==> src/rtl/bus_arb_pkg.sv <==
// Shared types and helpers for the memory bus arbiter.
package bus_arb_pkg;

   typedef enum logic [1:0] {
      IDLE   = 2'd0,
      ACTIVE = 2'd1,
      RESP   = 2'd2
   } arb_state_t;

   typedef logic [1:0] grant_t;

   localparam grant_t GNT_NONE   = 2'd0;
   localparam grant_t GNT_ICACHE = 2'd1;
   localparam grant_t GNT_DCACHE = 2'd2;
   localparam grant_t GNT_PERIPH = 2'd3;

   // Width of the watchdog counter; never below one bit so the counter
   // still exists when the watchdog is disabled (timeout_cycles == 0).
   function automatic int timeout_cnt_width(input int timeout_cycles);
      return (timeout_cycles < 1) ? 1 : $clog2(timeout_cycles + 1);
   endfunction

endpackage

==> src/rtl/memory_bus_arbiter_rr_pick3.sv <==
// Three-way round-robin selector: the search starts just after the
// requester that owned the bus last.
module rr_pick3
   import bus_arb_pkg::*;
(
   input  logic [2:0] req_i,    // bit 0 icache, bit 1 dcache, bit 2 periph
   input  grant_t     last_i,
   output grant_t     winner_o
);

   // Rotated fixed-priority search selected by the previous owner.
   always_comb begin
      // NOTE: default assigned first so every path drives winner_o and no latch is inferred.
      winner_o = GNT_NONE;
      case (last_i)
         GNT_ICACHE: begin
            if      (req_i[1]) winner_o = GNT_DCACHE;
            else if (req_i[2]) winner_o = GNT_PERIPH;
            else if (req_i[0]) winner_o = GNT_ICACHE;
         end
         GNT_DCACHE: begin
            if      (req_i[2]) winner_o = GNT_PERIPH;
            else if (req_i[0]) winner_o = GNT_ICACHE;
            else if (req_i[1]) winner_o = GNT_DCACHE;
         end
         default: begin
            if      (req_i[0]) winner_o = GNT_ICACHE;
            else if (req_i[1]) winner_o = GNT_DCACHE;
            else if (req_i[2]) winner_o = GNT_PERIPH;
         end
      endcase
   end

endmodule

==> src/rtl/memory_bus_arbiter.sv <==
// Registered round-robin arbiter sharing one Wishbone-style bus between the
// I-cache, D-cache and uncached peripheral ports, one transaction at a time,
// with a watchdog that aborts a transaction the bus never acknowledges.
module memory_bus_arbiter
   import bus_arb_pkg::*;
#(
   parameter int ADDR_WIDTH     = 32,
   parameter int DATA_WIDTH     = 32,
   parameter int TIMEOUT_CYCLES = 1024
) (
   input  logic                  clk,
   input  logic                  rst_n,
   input  logic                  icache_req_i,
   input  logic [ADDR_WIDTH-1:0] icache_addr_i,
   output logic                  icache_rsp_o,
   input  logic                  dcache_req_i,
   input  logic                  dcache_we_i,
   input  logic [ADDR_WIDTH-1:0] dcache_addr_i,
   input  logic [DATA_WIDTH-1:0] dcache_wdata_i,
   output logic                  dcache_rsp_o,
   input  logic                  periph_req_i,
   input  logic                  periph_we_i,
   input  logic [ADDR_WIDTH-1:0] periph_addr_i,
   input  logic [DATA_WIDTH-1:0] periph_wdata_i,
   output logic                  periph_rsp_o,
   output logic [DATA_WIDTH-1:0] rdata_o,
   output logic                  err_o,
   output logic                  cyc_o,
   output logic                  stb_o,
   output logic                  we_o,
   output logic [ADDR_WIDTH-1:0] addr_o,
   output logic [DATA_WIDTH-1:0] data_o,
   input  logic                  ack_i,
   input  logic [DATA_WIDTH-1:0] data_i,
   output logic [1:0]            grant_o
);

   localparam int                CNT_W  = timeout_cnt_width(TIMEOUT_CYCLES);
   localparam logic [CNT_W-1:0] TO_MAX = CNT_W'(TIMEOUT_CYCLES);

   arb_state_t            state_q, state_d;
   grant_t                grant_q, grant_d;
   grant_t                last_q,  last_d;
   logic [ADDR_WIDTH-1:0] addr_q,  addr_d;
   logic [DATA_WIDTH-1:0] data_q,  data_d;
   logic                  we_q,    we_d;
   logic [DATA_WIDTH-1:0] rdata_q, rdata_d;
   logic                  err_q,   err_d;
   logic [CNT_W-1:0]      cnt_q,   cnt_d;

   logic [2:0] req;
   grant_t     winner;
   logic       timeout_hit;

   assign req         = {periph_req_i, dcache_req_i, icache_req_i};
   assign timeout_hit = (TIMEOUT_CYCLES != 0) && (cnt_q == TO_MAX);

   rr_pick3 u_rr_pick3 (
      .req_i    (req),
      .last_i   (last_q),
      .winner_o (winner)
   );

   // Next-state logic: grant in IDLE, wait for ack or timeout in ACTIVE,
   // hand the response back and advance the pointer in RESP.
   always_comb begin
      state_d = state_q;
      grant_d = grant_q;
      last_d  = last_q;
      addr_d  = addr_q;
      data_d  = data_q;
      we_d    = we_q;
      rdata_d = rdata_q;
      err_d   = err_q;
      cnt_d   = cnt_q;
      case (state_q)
         IDLE: begin
            if (|req) begin
               grant_d = winner;
               cnt_d   = '0;
               state_d = ACTIVE;
               case (winner)
                  GNT_ICACHE: begin
                     addr_d = icache_addr_i;
                     data_d = '0;
                     we_d   = 1'b0;
                  end
                  GNT_DCACHE: begin
                     addr_d = dcache_addr_i;
                     data_d = dcache_wdata_i;
                     we_d   = dcache_we_i;
                  end
                  default: begin
                     addr_d = periph_addr_i;
                     data_d = periph_wdata_i;
                     we_d   = periph_we_i;
                  end
               endcase
            end
         end
         ACTIVE: begin
            // ack has priority over a timeout landing in the same cycle.
            if (ack_i) begin
               rdata_d = data_i;
               err_d   = 1'b0;
               state_d = RESP;
            end else if (timeout_hit) begin
               rdata_d = '0;
               err_d   = 1'b1;
               state_d = RESP;
            end else if (TIMEOUT_CYCLES != 0) begin
               cnt_d = cnt_q + CNT_W'(1);
            end
         end
         RESP: begin
            last_d  = grant_q;
            grant_d = GNT_NONE;
            state_d = IDLE;
         end
         default: state_d = IDLE;
      endcase
   end

   // State and bus registers; reset parks the pointer on periph so icache wins first.
   always_ff @(posedge clk or negedge rst_n) begin
      if (!rst_n) begin
         state_q <= IDLE;
         grant_q <= GNT_NONE;
         last_q  <= GNT_PERIPH;
         addr_q  <= '0;
         data_q  <= '0;
         we_q    <= 1'b0;
         rdata_q <= '0;
         err_q   <= 1'b0;
         cnt_q   <= '0;
      end else begin
         // NOTE: non-blocking assignments so every register samples the pre-edge values.
         state_q <= state_d;
         grant_q <= grant_d;
         last_q  <= last_d;
         addr_q  <= addr_d;
         data_q  <= data_d;
         we_q    <= we_d;
         rdata_q <= rdata_d;
         err_q   <= err_d;
         cnt_q   <= cnt_d;
      end
   end

   assign cyc_o        = (state_q == ACTIVE);
   assign stb_o        = cyc_o;
   assign we_o         = we_q;
   assign addr_o       = addr_q;
   assign data_o       = data_q;
   assign rdata_o      = rdata_q;
   assign err_o        = err_q;
   assign grant_o      = grant_q;
   assign icache_rsp_o = (state_q == RESP) && (grant_q == GNT_ICACHE);
   assign dcache_rsp_o = (state_q == RESP) && (grant_q == GNT_DCACHE);
   assign periph_rsp_o = (state_q == RESP) && (grant_q == GNT_PERIPH);

endmodule

==> config.mk <==
export PLATFORM = ihp-sg13g2
export DESIGN_NAME = memory_bus_arbiter
export DESIGN_NICKNAME = d
export VERILOG_FILES = /design/src/rtl/bus_arb_pkg.sv /design/src/rtl/memory_bus_arbiter_rr_pick3.sv /design/src/rtl/memory_bus_arbiter.sv
export SDC_FILE = /design/constraint.sdc
export NUM_CORES = 1
export LEC_CHECK = 0
export ABC_AREA = 1
export BUFFER_PORTS_ARGS = -buffer_cell sg13g2_buf_4
export CAP_MARGIN = 20
export CORE_AREA = 22 22 161 164
export CTS_BUF_LIST = sg13g2_buf_8
export DETAILED_ROUTE_END_ITERATION = 7
export DIE_AREA = 0 0 183 186
export GPL_TIMING_DRIVEN = 0
export HOLD_SLACK_MARGIN = 0.15
export PLACE_DENSITY_LB_ADDON = 0.12
export SLEW_MARGIN = 40
export SYNTH_ARGS = -nofsm -noshare
export SYNTH_HDL_FRONTEND = slang
export SYNTH_HIERARCHICAL = 1
export SYNTH_SLANG_ARGS = --single-unit
==> constraint.sdc <==
create_clock -name clk -period 1.9 [get_ports clk]
set_input_delay 0.38 -clock clk [delete_from_list [all_inputs] [get_ports clk]]
set_output_delay 0.38 -clock clk [all_outputs]
set_load 0.03 [all_outputs]
==> run metrics, run 1 <==
min Tclk post-route=about 1.8 ns; FP Rows=37; count of cell types in the netlist=22; Synthesis Warnings=4; clock transition at the registers of the reported paths=around 0.03 ns; Crit path arrival time=between 1.5 and 2 ns; RSZ-0062 raised after global routing=false; Routed WL=about 33 mm; WS Path Type=reg2reg; Mapped Avg Cell Area=~16 um^2; Max Clock Freq=between 0.5 and 0.6 GHz; input/output buffers=around 300; VDD IR-drop max=around 13 mV; Post-Syn Area=around 9900 um^2; core area=a little under 20,000 um^2; Power Dens Cells=812 nW/um^2; CP startpoint kind=register; HP Class=in2reg; GR Util All Layers=around an eighth; Fin Setup TNS=0 ns; outcome=complete, but fails checks; critical path fanouts, max=8; max_slew headroom=between 80% and 90%; wire length per cell=32.3 um; vias in the first global route=around 6,200; area delta synth->final=61.7%; Metal4 WL=about 1.3 mm; largest net degree at the start of global routing=17; DR iter-0 viols=498; failing checks=max-fanout violations; CP bufs+invs=7; Psw=4.22 mW; ratio of final minimum period to clock period=between 90% and 100%; layout cell share with drive strength beyond 1=approximately two fifths; final setup fails=0; Die ar.=between 30,000 and 40,000 um^2; combinational share of power=a little under two fifths; fin nets=between 1,000 and 1,500; commonest non-fill, non-tap cell in the layout=buf_4; delay-heaviest family, CP=buffers and inverters; number of diodes=0; Leakage Power=approximately 390 nW; Tightest Pin Transition=roughly 0.27 ns; DP HPWL=between 20 and 30 mm; Sw Share=between 30% and 40%; FF+latch count, synth=~120; placer congestion estimate=roughly 0.65; first-pass GRT wire length=about 48 mm; Clock Tree Buf Depth=3; initial antenna violation count=0; Gate Count Post-Synth=about 600; Placed Instances=970; Syn Nets=around 810; MaxCap Viol Count=0; Hold Fails Final Rpt=0; cts bufs inserted=between 40 and 50; setup bufs post-CTS=0; DRC Markers=0; Die Y=186 um; Int Pwr=8.71 mW; FILL cells=~690; Crit path largest cell delay=approximately 0.19 ns; width of the chip=183 um; boundary pin count=a little over 300; CTS H-tree lvls=5; Worst EP required=2.04 ns; Worst Skew=0.00960 ns; worst-path cell chain=inv_1 -> inv_2 -> nand2_2 -> nand2_2 -> nand2_2 -> nand2_2 -> inv_1 -> nor2_1 -> buf_4 -> buf_1 -> buf_1 -> buf_1 -> a22oi_1 -> a21oi_1; Starting Density=about half; Clock Latency Late Sink=approximately 0.3 ns; Max stage delay cell, worst path=buf_1; fin cells=slightly above 1,000; max-fanout violation count=1; total number of vias=~6,200; Seq/Total Area, Yosys=57.2%; Final Power=~13 mW; most frequent cells in the layout=buf_4 (312), dfrbpq_1 (115), inv_1 (100); DR pass1 iterations=5; vias per cell=5.96; Seq pwr share=between 40% and 50%; Tap Cells=0; clock network power share=21.7%; Congestion Overflow GR=0; routed wl Metal3=14.8 mm; Max Slew Vio Count=0; clk sinks=between 100 and 150; clk root buf=buf_8; CP Capture Type=register; CTS tree=done; Final ANT Viol Nets=0; most used cell, CP=nand2_2; Metal2 wire length=17.3 mm
[worst reg2reg max path, delay by kind of cell (launching register included)]
kind,cells,stage delay (ns)
buffers and inverters,7,0.82
DFF,1,0.17
and+or+nand+nor,5,0.35
AOI/OAI and AO/OA,2,0.28
[synth_stat cells (all sizes together)]
cell type  count  area share, %
dfrbpq       115             57
inv           93            5.3
nand2         93            7.1
a22oi         72            7.9
nor2          53            4.1
a21oi         52            4.8
buf           42            4.1
o21ai         42            3.9
a221oi        25            3.7
nand3          9           0.83
nand2b         6           0.55
nor3           2           0.18
or2            1           0.11
or3            1           0.13
[cells by family after synthesis]
group / Yosys count / synth area share (%)
buffers and inverters: 135 / 9.43
and+or+nand+nor: 165 / 13.0
DFF: 115 / 57.2
AOI/OAI and AO/OA: 191 / 20.3
[layout make-up]
| class | instances | area [um^2] | share of cell area, % |
|---|---|---|---|
| sequential | 115 | 5630 | 35.4 |
| timing repair buffer | 364 | 4850 | 30.4 |
| multi-input combinational | 356 | 3290 | 20.7 |
| clock buffer | 49 | 1160 | 7.26 |
| inverter | 93 | 521 | 3.27 |
| buffer | 42 | 408 | 2.56 |
| clock inverter | 13 | 70.8 | 0.444 |
[repair_timing]
action                     4_1_cts  5_1_grt
gates resized for setup          0        1
setup endpoints to repair        0        5
hold buffers                     0        0
[sequential cells by signal (all words and copies together) (netlist names)]
signal   cells
last_q       2
we_o         1
grant_o      2
addr_o      32
cnt_q       11
data_o      32
err_o        1
rdata_o     32
state_q      2
[per-stage QoR]
step	util, %	area, um^2	setup WS (ns)	hold slack (ns)
after global placement	73.5	14300	0.362	0.281
after detailed placement	75.8	14700	0.0223	0.285
after global routing	82.1	15900	0.00565	0.238
after CTS	82.1	15900	0.134	0.242
final	82.1	15900	0.132	0.258
after floorplan	-	9850	0.681	0.276
[worst paths after layout]
| check | slack (ns) | start | endpoint | cells past startpoint |
|---|---|---|---|---|
| setup / recovery | 0.13 | last_q[1] | data_o[10] | 14 |
| min in group asynchronous | 0.49 | rst_n | data_o[26] | 2 |
| hold / removal | 0.26 | data_i[0] | rdata_o[0] | 3 |
| hold reg to reg | 0.29 | rdata_o[17] | rdata_o[17] | 2 |
| max in group asynchronous | 0.79 | rst_n | data_o[3] | 4 |
| setup reg to reg | 0.13 | last_q[1] | data_o[10] | 14 |
[metal layers]
metal | part of all wire, % | track usage [%] | vias to the layer above
Metal1 | - | - | 3002
Metal2 | 52 | 33.8 | 2929
Metal3 | 44 | 19.9 | 217
Metal4 | 3.8 | 0.0813 | 5
Metal5 | 0.10 | 0 | -
[power groups by stage]
stage          Combinational (mW)  Sequential, mW  Clock [mW]
3_3_place_gp                 4.52            5.19           0
3_5_place_dp                 4.83            5.23           0
4_1_cts                      4.88            5.23        2.80
5_1_grt                      5.22            5.31        2.92
6_report                     4.89            5.23        2.81
2_1_floorplan                1.55            6.08           0
(Power assumes the default switching activity.)
==> run 2: changes to the inputs <==
--- a/config.mk
+++ b/config.mk
@@ -10,6 +10,6 @@
 export CAP_MARGIN = 20
-export CORE_AREA = 22 22 161 164
+export CORE_AREA = 30 30 169 172
 export CTS_BUF_LIST = sg13g2_buf_8
 export DETAILED_ROUTE_END_ITERATION = 7
-export DIE_AREA = 0 0 183 186
+export DIE_AREA = 0 0 199 202
 export GPL_TIMING_DRIVEN = 0
--- a/constraint.sdc
+++ b/constraint.sdc
@@ -3,2 +3,2 @@
 set_output_delay 0.38 -clock clk [all_outputs]
-set_load 0.03 [all_outputs]
+set_load 0.05 [all_outputs]
==> run 2 against run 1 <==
The flow still finishes with violations (max-fanout violations). Utilization shrank 0.056 points. Cell count decreased by 0.19%. Cell area barely moved. Critical path depth up 1. Count of clock-buffer cells in the layout is the same. Largest cell class unchanged. Highest routed layer is now Metal4.
==> run metrics, run 2 (same netlist as run 1, synthesis figures left out) <==
critical path fanouts, max=8 (unchanged); Crit path arrival time=1.90 ns (about the same); Worst EP required=2.06 ns (+0.02 ns); first-pass GRT wire length=51.5 mm (+7.5%); CP Capture Type=register; pre-CTS WS=-0.0456 ns (-0.0679 ns); Hold Fails Final Rpt=0 (unchanged); worst-path cell chain=inv_1 -> inv_2 -> nand2_2 -> nand2_2 -> nand2_2 -> nand2_2 -> inv_1 -> nor2_1 -> nor2_1 -> buf_2 -> buf_1 -> buf_2 -> buf_1 -> a22oi_1 -> a21oi_1; Max Slew Vio Count=0 (unchanged); Hold WS=0.253 ns (-0.00592 ns); fin nets=1,219 (-0.16%); Reg2Reg Depth=15 (+1); final core utilization=82.0% (about the same); Tightest Pin Transition=0.272 ns (+0.00300 ns); Reg area=5630 um^2 (unchanged); Final ANT Viol Nets=0 (unchanged); number of diodes=0 (unchanged); clock network power share=20.3% (-1.4 points); most frequent cells in the layout=buf_4 (312), dfrbpq_1 (115), inv_1 (100); CTS H-tree lvls=5 (unchanged); outcome=complete, but fails checks; Clock Latency Late Sink=0.30 ns (about the same); Clock Tree Buf Depth=3 (unchanged); FP Rows=37 (unchanged); boundary pin count=305 (unchanged); Placed Instances=968 (-0.21%); DP HPWL=29.9 mm (+10%); final instance area=15,900 um^2 (about the same); CP startpoint kind=register; GR Util All Layers=11.7% (-1.3 points); Routed WL=36.0 mm (+7.9%); Leakage Power=386 nW (-1.1%); CTS tree=done; max-fanout violation count=1 (unchanged); cts repair resizes=0 (unchanged); RR Startpoint=last_q[1]; area delta synth->final=61.6% (about the same); Congestion Overflow GR=0 (unchanged); Hold Path Origin=periph_addr_i[13]; HP Class=in2reg; initial antenna violation count=0 (unchanged); most used cell, CP=nand2_2; fin cells=1,030 (-0.19%); hold depth=3 (unchanged); Worst Skew=0.0104 ns (+0.000786 ns); failing checks=max-fanout violations; reg2reg end=data_o[2]; clk sinks=115 (unchanged); Multi-input gate area=3290 um^2 (unchanged); cts bufs inserted=49 (unchanged); clock transition at the registers of the reported paths=0.02 ns (about the same); total number of vias=6,130 (-0.37%); DRC Markers=0 (unchanged); final setup fails=0 (unchanged); FILL cells=730 (+5.5%); vias per cell=5.95 (-0.18%); width of the chip=199 um (+8.7%); setup bufs post-CTS=0 (unchanged); Crit path largest cell delay=0.18 ns (about the same); Max Clock Freq=0.575 GHz (+1.6%); Tap Cells=0 (unchanged); combinational share of power=41.6% (+3.8 points); Power Dens Cells=864 nW/um^2 (+6.4%); largest net degree at the start of global routing=17 (unchanged); Sw Share=36.5% (+3.9 points); placer congestion estimate=0.637 (-1.5%); Seq pwr share=38.1% (-2.4 points); commonest non-fill, non-tap cell in the layout=buf_4; R2R Setup Slk=0.16 ns (+0.03 ns); VDD IR-drop max=22.9 mV (+82%); Die ar.=40,200 um^2 (+18%); CTS Hold Buffers Added=0 (unchanged); input/output buffers=304 (unchanged); core area=19,400 um^2 (unchanged); Int Pwr=8.73 mW (+0.27%); WS Path Type=reg2reg; wire length per cell=34.9 um (+8.1%); max_slew headroom=89.1% (-0.12 points); Max stage delay cell, worst path=buf_1; DR pass1 iterations=4 (-1); Psw=5.02 mW (+19%); hold path endpoint=addr_o[13]; RSZ-0062 raised after global routing=false; MaxCap Viol Count=0 (unchanged); DR iter-0 viols=345 (-31%); Post-DP Area=14,700 um^2 (about the same); min Tclk post-route=1.74 ns (-0.0281 ns); ratio of final minimum period to clock period=91.6% (-1.5 points); final worst slack=0.160 ns (+0.0281 ns); Starting Density=50.8% (unchanged); clk root buf=buf_8; layout cell share with drive strength beyond 1=39.0% (+0.27 points); Die Y=202 um (+8.6%); vias in the first global route=6,264 (+1.4%)
run 2: cell type report:
class,instances,share of cell area [%]
plain buffers,42,2.56
clock buffers,49,7.26
clock inverters,13,0.445
inverters,93,3.27
multi-input cells,356,20.7
flip-flops and latches,115,35.4
repair buffers,362,30.4
run 2: how the worst max path moves through the flow:
stage | slack, ns | startpoint | depth (start not counted) | to
5_1_grt | 0.03 | last_q[0] | 15 | data_o[2]
2_1_floorplan | 0.59 | grant_o[1] | 2 | periph_rsp_o
3_5_place_dp | -0.05 | periph_req_i | 13 | addr_o[11]
3_3_place_gp | 0.31 | dcache_req_i | 11 | data_o[14]
4_1_cts | 0.12 | last_q[1] | 14 | data_o[2]
6_report | 0.16 | last_q[1] | 15 | data_o[2]
run 2: routing by layer:
metal   wire [um]  track usage (%)
Metal2      18400             29.0
Metal3      16300             18.7
Metal4       1200            0.140
Metal5          0                0
run 2: power by group through the flow:
| stage | clock network (mW) | registers (mW) | logic [mW] |
|---|---|---|---|
| 6_report | 2.79 | 5.24 | 5.72 |
| 5_1_grt | 2.92 | 5.31 | 6.05 |
| 4_1_cts | 2.79 | 5.24 | 5.71 |
| 3_5_place_dp | 0 | 5.24 | 5.65 |
| 3_3_place_gp | 0 | 5.19 | 5.34 |
| 2_1_floorplan | 0 | 6.81 | 1.57 |
run 2: through the flow:
stage,setup TNS (ns),total power [mW]
2_1_floorplan,0,8.38
3_5_place_dp,-0.440,10.9
4_1_cts,0,13.7
3_3_place_gp,0,10.5
5_1_grt,0,14.3
6_report,0,13.8
run 2: critical path, delay by kind of cell (launching register included):
| kind | cells | cell delay [ns] |
|---|---|---|
| AO/OA/AOI/OAI | 2 | 0.25 |
| buffers and inverters | 7 | 0.80 |
| flip-flops | 1 | 0.16 |
| AND/OR/NAND/NOR | 6 | 0.39 |
==> run 3: changes to the inputs <==
CORE_AREA = 24 24 163 166   (was 30 30 169 172)
DIE_AREA = 0 0 187 190   (was 0 0 199 202)
==> run 3 against run 2 <==
The run still ends with max-fanout violations unresolved. Via count barely moved. Worst hold slack improved by 0.0027 ns. Critical path type unchanged. Sequential share of layout area did not move. Critical endpoint is now data_o[14]. Sequential cell count did not move. Sequential power barely moved. Die area fell by 12%. Utilization rose by 2.3 points. Clock power barely moved. Global-route usage rose by 1.3 points. Count of clock-buffer cells in the layout did not move. Cell area did not move.
==> run metrics, run 3 (same netlist as run 1, synthesis figures left out) <==
outcome=complete, but fails checks; failing checks=max-fanout violations; Worst EP required=2.06 ns (about the same); Leakage Power=361 nW (-6.4%); critical path fanouts, max=8 (unchanged); wire length per cell=34.1 um (-2.2%); Tightest Pin Transition=0.282 ns (+0.00952 ns); Hold Fails Final Rpt=0 (unchanged); CTS Hold Buffers Added=0 (unchanged); Clock Tree Buf Depth=3 (unchanged); CP bufs+invs=7 (unchanged); CP Capture Type=register; placer congestion estimate=0.611 (-4.1%); CP startpoint kind=register; DP HPWL=28.7 mm (-3.9%); Crit path largest cell delay=0.19 ns (about the same); Final Power=13.7 mW (-0.28%); GR Util All Layers=13.1% (+1.3 points); min Tclk post-route=1.72 ns (-0.0195 ns); max_slew headroom=88.8% (-0.38 points); VDD IR-drop max=25.5 mV (+11%); cts bufs inserted=49 (unchanged); DRC Markers=0 (unchanged); total number of vias=6,136 (+0.098%); Max Slew Vio Count=0 (unchanged); commonest non-fill, non-tap cell in the layout=buf_4; number of diodes=0 (unchanged); max-fanout violation count=1 (unchanged); Crit path arrival time=1.89 ns (about the same); core area=18,900 um^2 (-2.7%); layout cell share with drive strength beyond 1=38.9% (-0.097 points); MaxCap Viol Count=0 (unchanged); initial antenna violation count=0 (unchanged); Final ANT Viol Nets=0 (unchanged); clock transition at the registers of the reported paths=0.02 ns (about the same); Max stage delay cell, worst path=buf_1; Routed WL=35.2 mm (-2.2%); CTS tree=done; Die Y=190 um (-5.9%); width of the chip=187 um (-6.0%); worst-path cell chain=inv_1 -> inv_4 -> nand2_2 -> nand2_2 -> nand2_1 -> nand2_1 -> inv_1 -> nor2_2 -> nor2_1 -> buf_2 -> buf_2 -> buf_2 -> buf_1 -> a22oi_1 -> a21oi_1; delay-heaviest family, CP=buffers and inverters; FILL cells=639 (-12%); Clock Latency Late Sink=0.30 ns (about the same); input/output buffers=304 (unchanged); Hold WS=0.255 ns (+0.00271 ns); vias in the first global route=6,299 (+0.56%); Die ar.=35,500 um^2 (-12%); Max Clock Freq=0.581 GHz (+1.1%); clk root buf=buf_8; final setup fails=0 (unchanged); RSZ-0062 raised after global routing=false; most frequent cells in the layout=buf_4 (312), dfrbpq_1 (115), inv_1 (100); vias per cell=5.96 (about the same); largest net degree at the start of global routing=17 (unchanged); Tap Cells=0 (unchanged); WS Path Type=reg2reg; CTS H-tree lvls=5 (unchanged); first-pass GRT wire length=50.3 mm (-2.3%); boundary pin count=305 (unchanged); fin nets=1,219 (unchanged); HP Class=in2reg; Worst Skew=0.00514 ns (-0.00524 ns); Congestion Overflow GR=0 (unchanged); ratio of final minimum period to clock period=90.5% (-1.0 points); Power Dens Cells=862 nW/um^2 (-0.28%); FP Rows=36 (-2.7%); most used cell, CP=buf_2; DR iter-0 viols=557 (+61%); DR pass1 iterations=4 (unchanged); area delta synth->final=61.6% (unchanged); clk sinks=115 (unchanged); Starting Density=52.2% (+1.4 points)
run 3: changes by cell type in the layout (fill, tap and decap cells not counted):
cell / change
buf_1: +2
buf_2: -2
nor2_1: -1
nor2_2: +1
run 3: routing by layer:
metal	vias to the layer above	GRT usage, %	routed length [um]
Metal2	2875	34.1	18400
Metal5	-	0	0
Metal1	2987	-	-
Metal4	0	0.410	1860
Metal3	274	19.2	14900
run 3: worst reg2reg max path, stage by stage, from the launching register on:
cell,delay [ns]
dfrbpq_1,0.16
inv_1,0.09
inv_4,0.04
nand2_2,0.03
nand2_2,0.04
nand2_1,0.03
nand2_1,0.08
inv_1,0.08
nor2_2,0.08
nor2_1,0.10
buf_2,0.12
buf_2,0.15
buf_2,0.13
buf_1,0.19
a22oi_1,0.14
a21oi_1,0.10
run 3: power by group:
group	internal (mW)	total (mW)	switching [mW]
clock	1.90	2.79	0.888
sequential	4.82	5.24	0.420
combinational	2.01	5.69	3.68
run 3: area by class of cell:
class / instances / area, um^2 / area share, %
plain buffers: 42 / 408 / 2.56
flip-flops and latches: 115 / 5630 / 35.4
repair buffers: 362 / 4840 / 30.4
multi-input cells: 356 / 3290 / 20.7
clock buffers: 49 / 1160 / 7.26
clock inverters: 13 / 70.8 / 0.445
inverters: 93 / 521 / 3.27
run 3: path summary, 6_finish.rpt:
check	start	endpoint	slack [ns]	cells after the start
worst max-delay path	last_q[0]	data_o[14]	0.18	15
worst min-delay path	data_i[30]	rdata_o[30]	0.26	3
worst max register to register	last_q[0]	data_o[14]	0.18	15
worst min register to register	rdata_o[31]	rdata_o[31]	0.29	2
max in group asynchronous	rst_n	addr_o[20]	0.67	5
min in group asynchronous	rst_n	rdata_o[14]	0.44	2
run 3: what timing repair did:
item	CTS	global route
setup endpoints to repair	0	6
gates resized for setup	0	2
hold endpoints to repair	0	0
setup buffers	0	0
run 3: stage by stage:
| step | utilization (%) | cell area [um^2] | TNS (ns) | worst slack, ns | std cells |
|---|---|---|---|---|---|
| 6_report | 84.3 | 15900 | 0 | 0.180 | 1030 |
| 3_3_place_gp | 75.6 | 14300 | 0 | 0.310 | 910 |
| 5_1_grt | 84.3 | 15900 | 0 | 0.0652 | 1030 |
| 2_1_floorplan | - | 9850 | 0 | 0.593 | 606 |
| 3_5_place_dp | 77.8 | 14700 | -0.0410 | -0.0333 | 968 |
| 4_1_cts | 84.3 | 15900 | 0 | 0.146 | 1030 |
